## config.mk

```make
export PLATFORM = asap7
export DESIGN_NAME = instruction_encoder
export DESIGN_NICKNAME = d
export VERILOG_FILES = /design/src/rtl/instr_fmt_pkg.sv /design/src/rtl/instr_field_packer.sv /design/src/rtl/instruction_encoder.sv
export SDC_FILE = /design/constraint.sdc
export NUM_CORES = 1
export LEC_CHECK = 0
export ABC_AREA = 1
export BUFFER_PORTS_ARGS = -buffer_cell BUFx2_ASAP7_75t_R
export CAP_MARGIN = 20
export CORE_ASPECT_RATIO = 0.5
export CORE_MARGIN = 1.2
export CORE_UTILIZATION = 25
export CORNER = TC
export CTS_CLUSTER_SIZE = 16
export DETAILED_ROUTE_END_ITERATION = 10
export GPL_TIMING_DRIVEN = 0
export PLACE_DENSITY = 0.46
export SLEW_MARGIN = 20
export SYNTH_ARGS = -nofsm -noshare
export SYNTH_HDL_FRONTEND = slang
export SYNTH_SLANG_ARGS = --single-unit
```

## constraint.sdc

```tcl
# times in ps, capacitances in fF
create_clock -name clk -period 310 [get_ports clk]
set_clock_uncertainty 5 [all_clocks]
set_input_delay 31 -clock clk [delete_from_list [all_inputs] [get_ports clk]]
set_output_delay 31 -clock clk [all_outputs]
set_load 2 [all_outputs]
```

## src/rtl/instr_fmt_pkg.sv

```systemverilog
// Shared definitions for the instruction encoder: format codes, field
// positions of the 16-bit instruction word and the session state type.
package instr_fmt_pkg;

    localparam logic [1:0] FMT_R   = 2'd0;
    localparam logic [1:0] FMT_I5  = 2'd1;
    localparam logic [1:0] FMT_I8  = 2'd2;
    localparam logic [1:0] FMT_I11 = 2'd3;

    localparam int OP_MSB   = 15;
    localparam int W_LSB    = 8;
    localparam int A_LSB    = 5;
    localparam int B_LSB    = 2;
    localparam int IMM_BITS = 11;

    typedef enum logic [1:0] {
        ST_IDLE,
        ST_RUN,
        ST_LAST,
        ST_DONE
    } enc_state_t;

endpackage

```

## src/rtl/instr_field_packer.sv

```systemverilog
// Combinational packer: format code plus instruction fields -> one
// instruction word in the decoder's layout.
module instr_field_packer
    import instr_fmt_pkg::*;
#(
    parameter int BITS    = 16,
    parameter int RBITS   = 3,
    parameter int OP_BITS = 5
) (
    input  logic [1:0]          fmt,
    input  logic [OP_BITS-1:0]  op,
    input  logic [RBITS-1:0]    w,
    input  logic [RBITS-1:0]    a,
    input  logic [RBITS-1:0]    b,
    input  logic [IMM_BITS-1:0] imm,
    output logic [BITS-1:0]     word
);

    // NOTE: every output of an always_comb block gets a default first, so no
    // path through the case leaves it unassigned and infers a latch.
    always_comb begin
        word = '0;
        word[OP_MSB -: OP_BITS] = op;
        unique case (fmt)
            FMT_R: begin
                word[W_LSB +: RBITS] = w;
                word[A_LSB +: RBITS] = a;
                word[B_LSB +: RBITS] = b;
            end
            FMT_I5: begin
                word[W_LSB +: RBITS] = w;
                word[A_LSB +: RBITS] = a;
                word[4:0]            = imm[4:0];
            end
            FMT_I8: begin
                word[W_LSB +: RBITS] = w;
                word[7:0]            = imm[7:0];
            end
            FMT_I11: begin
                word[10:0] = imm[10:0];
            end
        endcase
    end

endmodule

```

## src/rtl/instruction_encoder.sv

```systemverilog
// Streams field-level instruction beats into sequential IMEM writes.
// Optional immediate range check: define INSTR_ENC_RANGE_CHECK_EN.
module instruction_encoder
    import instr_fmt_pkg::*;
#(
    parameter int BITS      = 16,
    parameter int RBITS     = 3,
    parameter int OP_BITS   = 5,
    parameter int ADDR_BITS = 8
) (
    input  logic                 clk,
    input  logic                 rst,
    input  logic                 start,
    input  logic [ADDR_BITS-1:0] base_addr,
    input  logic                 in_valid,
    output logic                 in_ready,
    input  logic [1:0]           in_fmt,
    input  logic [OP_BITS-1:0]   in_op,
    input  logic [RBITS-1:0]     in_w,
    input  logic [RBITS-1:0]     in_a,
    input  logic [RBITS-1:0]     in_b,
    input  logic [IMM_BITS-1:0]  in_imm,
    input  logic                 in_last,
    output logic                 imem_we,
    output logic [ADDR_BITS-1:0] imem_addr,
    output logic [BITS-1:0]      imem_wdata,
    output logic                 busy,
    output logic                 done,
    output logic [ADDR_BITS:0]   word_count,
    output logic                 err_wrap,
    output logic                 err_range
);

    enc_state_t           state, state_nx;
    logic [ADDR_BITS-1:0] addr;
    logic [BITS-1:0]      packed_word;
    logic                 accept;
    logic                 session_start;

    instr_field_packer #(
        .BITS    (BITS),
        .RBITS   (RBITS),
        .OP_BITS (OP_BITS)
    ) u_packer (
        .fmt  (in_fmt),
        .op   (in_op),
        .w    (in_w),
        .a    (in_a),
        .b    (in_b),
        .imm  (in_imm),
        .word (packed_word)
    );

    assign accept        = in_valid && in_ready;
    assign session_start = (state == ST_IDLE) && start;

    always_comb begin
        state_nx = state;
        in_ready = 1'b0;
        busy     = 1'b0;
        done     = 1'b0;
        unique case (state)
            ST_IDLE: begin
                if (start) state_nx = ST_RUN;
            end
            ST_RUN: begin
                in_ready = 1'b1;
                busy     = 1'b1;
                if (in_valid && in_last) state_nx = ST_LAST;
            end
            ST_LAST: begin
                busy     = 1'b1;
                state_nx = ST_DONE;
            end
            ST_DONE: begin
                done     = 1'b1;
                state_nx = ST_IDLE;
            end
            default: state_nx = ST_IDLE;
        endcase
    end

    // NOTE: sequential state uses non-blocking assignments so every register
    // samples the pre-edge values regardless of statement order.
    always_ff @(posedge clk) begin
        if (rst) begin
            state      <= ST_IDLE;
            addr       <= '0;
            imem_we    <= 1'b0;
            imem_addr  <= '0;
            imem_wdata <= '0;
            word_count <= '0;
            err_wrap   <= 1'b0;
        end else begin
            state   <= state_nx;
            imem_we <= accept;
            if (session_start) begin
                addr       <= base_addr;
                word_count <= '0;
                err_wrap   <= 1'b0;
            end
            // The write is registered: the accepted beat appears on the IMEM
            // port one cycle later, at the pre-increment address.
            if (accept) begin
                imem_addr  <= addr;
                imem_wdata <= packed_word;
                addr       <= addr + ADDR_BITS'(1);
                word_count <= word_count + (ADDR_BITS+1)'(1);
                if (addr == '1) err_wrap <= 1'b1;
            end
        end
    end

`ifdef INSTR_ENC_RANGE_CHECK_EN
    logic imm_over;

    always_comb begin
        imm_over = ((in_fmt == FMT_I5) && (|in_imm[10:5])) ||
                   ((in_fmt == FMT_I8) && (|in_imm[10:8]));
    end

    always_ff @(posedge clk) begin
        if (rst) begin
            err_range <= 1'b0;
        end else if (session_start) begin
            err_range <= 1'b0;
        end else if (accept && imm_over) begin
            err_range <= 1'b1;
        end
    end
`else
    assign err_range = 1'b0;
`endif

endmodule

```

# Word-level counts from Yosys, hierarchy flattened
# Index checks and enable logic that the tools add are counted.
dict set report totals {
  wordCells 42
  output_inout_bits 39
  ff_bits 45
  in_bits 40
}
dict set report classes {
  addsub 2
  eq_ne 9
  reduce_logical 9
  muxes 15
}
# op count
set op_table {}
lappend op_table {{9-bit case mux with 4 select lines} 1}
lappend op_table {{9-bit 2-to-1 mux} 2}
lappend op_table {{8-bit 2-to-1 mux} 2}
lappend op_table {{9-bit by 1-bit adder with 9-bit output, second input constant} 1}
lappend op_table {{8-bit by 1-bit adder with 8-bit output, second input constant} 1}
lappend op_table {{2-bit equality test, second input constant} 4}
lappend op_table {{8-bit equality test, second input constant} 1}
lappend op_table {{2-bit case mux with 4 select lines} 1}
lappend op_table {{1-bit 2-to-1 mux} 6}
lappend op_table {{2-bit 2-to-1 mux} 3}
lappend op_table {{2-bit by 1-bit equality test with 1-bit output, second input constant} 2}
lappend op_table {{2-bit zero test} 2}
lappend op_table {{2-bit != test, second input constant} 2}
lappend op_table {{1-bit logical AND} 3}
lappend op_table {{3-bit OR reduction} 1}
lappend op_table {{2-bit AND reduction} 1}
lappend op_table {{2-bit nonzero test} 1}
lappend op_table {{2-bit OR reduction} 1}

# Logic depth before layout (Yosys ltp)
dict set report logic_depth {
  depth_word 5
  depth_mapped 8
  mapped_depth_nobuf 6
}

# Cells and area by module
# A second synthesis with hierarchy kept.
dict set report hier_totals {
  hier_cells 323
  area_unflattened_um2 38.447
}
# mod cells_per_inst seq_area_each_um2 area_per_inst_um2 instances
set by_module_without_submodules {}
lappend by_module_without_submodules {instruction_encoder 284 13.122 34.540 1}
lappend by_module_without_submodules {instr_field_packer 39 0.000 3.907 1}

# Worst setup path before layout
# OpenSTA, ideal clock, no wires.
dict set report synth_path {
  kind {reg2reg}
  start {register state[0]}
  end {register addr[1]}
  period_less_slack_ps 226.5
  n_path_buf 2
  required_time_ps 284.9
  setup_time_ps 20.1
  stages_incl_launch_ff 8
  arrival_time_ps 201.4
  path_slack_ps 83.5
  path_cell_list {DFFHQNx1 -> BUFx6f -> INVx1 -> AND3x1 -> BUFx3 -> NOR2x2 -> OA21x2 -> NOR2x2}
}
dict set report synth_via {
  elab_chain_len 4
  elab_cells_between_ends 7
  cone_classes {eq/ne: 1; mux: 2; reduce/logical: 4}
}
# element line
set synth_lines {}
lappend synth_lines {{from (decl)} instruction_encoder.sv:34} ;# enc_state_t state, state_nx;
lappend synth_lines {{from (signal assigned)} instruction_encoder.sv:95} ;# state <= state_nx;
lappend synth_lines {{2-bit by 1-bit equality test with 1-bit output} instruction_encoder.sv:62} ;# unique case (state)
lappend synth_lines {{1-bit 2-to-1 mux} instruction_encoder.sv:62}
lappend synth_lines {{1-bit logical AND} instruction_encoder.sv:54} ;# assign accept = in_valid && in_ready;
lappend synth_lines {{8-bit 2-to-1 mux or 2-bit nonzero test (tied branches)} --}
lappend synth_lines {{to (signal assigned)} instruction_encoder.sv:98} ;# addr <= base_addr;
lappend synth_lines {{to (signal assigned)} instruction_encoder.sv:107} ;# addr <= addr + ADDR_BITS'(1);
lappend synth_lines {{to (decl)} instruction_encoder.sv:35} ;# logic [ADDR_BITS-1:0] addr;
# Parallel ways exist; a longest one is shown, timed or not.
# A chain may end at the register's enable or synchronous reset.

# Worst setup path after layout
dict set report layout_path {
  start {register state[0]}
  end {register imem_wdata[6]}
}
dict set report layout_via {
  elab_chain_len 3
}
# element line
set layout_lines {}
lappend layout_lines {{2-bit by 1-bit equality test with 1-bit output} instruction_encoder.sv:62}
lappend layout_lines {{1-bit 2-to-1 mux} instruction_encoder.sv:62}
lappend layout_lines {{1-bit logical AND} instruction_encoder.sv:54}
lappend layout_lines {{to (signal assigned)} instruction_encoder.sv:106} ;# imem_wdata <= packed_word;
lappend layout_lines {{to (decl)} instruction_encoder.sv:26} ;# output logic [BITS-1:0] imem_wdata,
# Every way passes these cells.

==> results.md <==
- The flow ran to the end, and the final reports show no timing, DRC or antenna violations.
- The setup TNS is 0 ps.
- The CTS tree is done.
- The clock edge transition at the registers on the reported setup and hold paths is 27 ps.
- The growth of design area from synthesis to finish is 25.14%.
- In this run the tightest slew margin relative to its limit is 0.6436.
- Using the TritonRoute via totals, the vias-per-cell ratio works out to 5.938.
- For this design the ratio of total power to cell area is 9529 mW/mm2.
- Summed over all layers, the global routing overflow is 0.
- The number of detailed-routing iterations run before antenna repair is 2.
- Along the worst hold path, the cell count comes to 4.
- After detailed placement, the total cell area comes to 43.99 um2.
- The die span in x is 19.54 um.
- 79 I/O pins were placed.
- The height of the chip is 10.97 um.
- The launch point of the worst reg-to-reg path is state[0].
- At the worst endpoint, the arrival time is 284 ps.
- The count of yosys warnings during synthesis is 1.
- The pin count of the biggest net entering global routing is 15.
- The commonest cells after synthesis are INVx1_ASAP7_75t_R, DFFHQNx1_ASAP7_75t_R, OA21x2_ASAP7_75t_R.
- In the final layout, the share of cells above drive strength 1 is 0.4296.
- The type of the most critical hold path is in2reg.
- The final layout contains 444 nets.
- No sink is reached through more buffers than the 2 on the longest clock path.
- The mapped netlist covers 36.71 um2.
- The number of endpoints with negative hold slack in the final report was 0.
- In the synthesized netlist the async set-or-reset flop fraction comes to 0.
- The detailed router placed 2773 vias in this run.
- In this design, the stage delay of the slowest critical-path cell is 56 ps.
- Traced cell by cell, the critical path runs through BUFx6f -> INVx1 -> AND3x1 -> BUFx3 -> BUFx4f -> OA21x2 -> OA21x2.
- The worst-case register-to-register setup slack is 69 ps.
- For the worst setup path, the data required time is 353 ps.
- The detail route stage leaves a number of antenna-violating nets equal to 0.
- The count of input and output buffers is 75.
- The tree is rooted in a BUFx4_ASAP7_75t_R.
- Summed over all cells, the static leakage comes to 41.21 nW.
- Clock tree synthesis found a total of 45 sinks.
- The startpoint of the worst hold path is base_addr[4].
- The count of final setup violators is 0.
- STA classifies the critical path endpoint as a flop.
- The post-route clock period utilization is 0.7783.
- Among all stages on the critical path, the largest delay is contributed by DFFHQNx1_ASAP7_75t_R.
- After synthesis, the cell types taking the most area are DFFHQNx1_ASAP7_75t_R, OA21x2_ASAP7_75t_R, NOR2x1_ASAP7_75t_R, INVx1_ASAP7_75t_R, AOI21x1_ASAP7_75t_R.
- The critical path in this run is classified as reg2reg.
- The region available for standard cell placement spans 142.8 um2.
- The post-detailed-placement half-perimeter wirelength is 695.4 um.
- The worst vdd rail ir drop is 1696 uV.
- The sequential fraction of the synthesis area is 0.3574.
- The area share of the largest cell type after synthesis is 0.3574.
- The area of the die is 214.3 um2.
- The most used flip-flop cell after synthesis is DFFHQNx1_ASAP7_75t_R.
- The global-route wire length before repair is 1398 um.
- Summed over all layers, the routed wires come to 891 um.
- Counting flops and latches in the post-synthesis netlist gives 45.
- The global placement routability congestion is 0.5340.
- The most repeated cell in the gate-level netlist after synthesis is INVx1_ASAP7_75t_R.
- For this run, the total global-route usage over all layers was measured as 0.05160.
- The max capacitance violation total is 0.
- The most used cell along the critical path is OA21x2_ASAP7_75t_R.
- Setup repair after global routing left no endpoint under its margin.
- The initial utilization of the core area, before any placement, comes to 0.2570.
- The final design instance area without fill is 45.94 um2.
- After the first detailed-routing iteration, the DRC count stood at 33.
- The fmax is 4145 MHz.
- The minimum period implied by the final worst setup slack is 241.3 ps.
- For hold timing, the worst endpoint is addr[4].
- STA classifies the critical path startpoint as a flop.
- Counting every net in the synthesized netlist gives 348.
- The count of inserted antenna diode cells is 0.
- Clock latency on the worst-skew pair, taken at its later pin, is 58 ps.
- The tightest hold path in the finished design has a slack of 2.424 ps.
- The number of buffers created by CTS is 5.
- The number of cells traversed by the worst register-to-register path is 7.
- In the synthesized netlist, the number of instances is 308.
- The largest fanout on the critical path is 10.
- The final routed wire length divided by cell count is 1.908 um.
- The largest area contributor in the netlist is DFFHQNx1_ASAP7_75t_R.
- After detailed routing, the number of remaining DRC violations is 0.
- After floorplanning, the core was divided into 31 placement rows.
- The number of global-route vias before repair is 2720.
- The worst register-to-register path ends at imem_wdata[6].
- The CTS H-tree depth is 2.
- The total setup buffers inserted after CTS is 0.
- The post-synthesis cell type count is 26.
- The final number of max-transition violations is 0.
- The post-synthesis average cell area is 0.1192 um2.
- For the pin with the worst max-slew slack, the measured transition is 114.1 ps.
worst max-delay path: cells and delay by family, from the launching register on:
family / cells / cell delay, ps
buffers and inverters: 4 / 94
and+or+nand+nor: 1 / 24
DFF: 1 / 56
AOI/OAI and AO/OA: 2 / 46
metal layers:
| layer | track usage | vias up | wire length (um) |
|---|---|---|---|
| M4 | 0.01580 | 52 | 48 |
| M1 | - | 1161 | - |
| M3 | 0.08940 | 118 | 371 |
| M7 | 0 | - | 0 |
| M6 | 0 | 0 | 0 |
| M5 | 0.01754 | 0 | 43 |
| M2 | 0.1294 | 1442 | 427 |
how the worst max path moves through the flow:
stage,from,end,slack (ps)
3_5_place_dp,state[0],imem_wdata[15],69
2_1_floorplan,state[0],addr[1],83
5_1_grt,state[0],imem_wdata[6],57
3_3_place_gp,state[0],imem_addr[2],70
6_report,state[0],imem_wdata[6],69
4_1_cts,state[0],imem_wdata[6],68
registers in the layout (all words and copies together) (netlist names):
register / flops
imem_wdata: 16
addr: 8
word_count: 9
err_wrap: 1
imem_addr: 8
state: 2
imem_we: 1
area by class of cell:
class                      count  area, um2
inverter                      59      2.639
tie                            1    0.04374
sequential                    45      13.12
multi-input combinational    187      19.30
timing repair buffer          89      6.488
clock buffer                   7     0.8311
tap                           62      1.808
clock inverter                 1     0.1021
buffer                        16      1.604
fill                         704      96.88
cell usage in the layout (no fill, tap or decap), drive strengths merged, types with 5 or more instances in the layout:
cell and n:
BUF 112, INV 60, DFFHQN 45, OA21 43, NOR2 42, NAND2 19
AOI21 18, AO21 17, OAI21 14, AND3 8, AND2 8, NAND3 5
cell families (layout without fill, tap and decap cells):
| family | after synthesis | after routing | share of synthesized area |
|---|---|---|---|
| XOR/XNOR | 1 | 1 | 0.004369 |
| AND/OR/NAND/NOR | 88 | 88 | 0.2331 |
| flip-flops | 45 | 45 | 0.3574 |
| buffers and inverters | 75 | 172 | 0.1156 |
| other | 1 | 1 | 0.001191 |
| AO/OA/AOI/OAI | 98 | 98 | 0.2883 |
where the power goes:
group,total [W],switching [W],internal [W]
sequential,0.000200,0.00000787,0.000193
clock,0.000112,0.0000616,0.0000508
combinational,0.000125,0.0000680,0.0000569
repair_timing:
action / 4_1_cts / 5_1_grt
hold endpoints to repair: 11 / 3
gates resized for setup: 0 / 0
hold buffers: 11 / 3
stage by stage:
stage	utilization	setup slack, ps	cells	power [W]
final	0.3217	68.72	467	0.0004378
after global routing	0.3217	56.62	467	0.0004551
after CTS	0.3201	68.05	464	0.0004418
after detailed placement	0.3080	68.54	445	0.0003320
after global placement	0.3080	69.54	445	0.0003321
after floorplan	-	83.46	308	0.0002999
(Power assumes the default switching activity.)
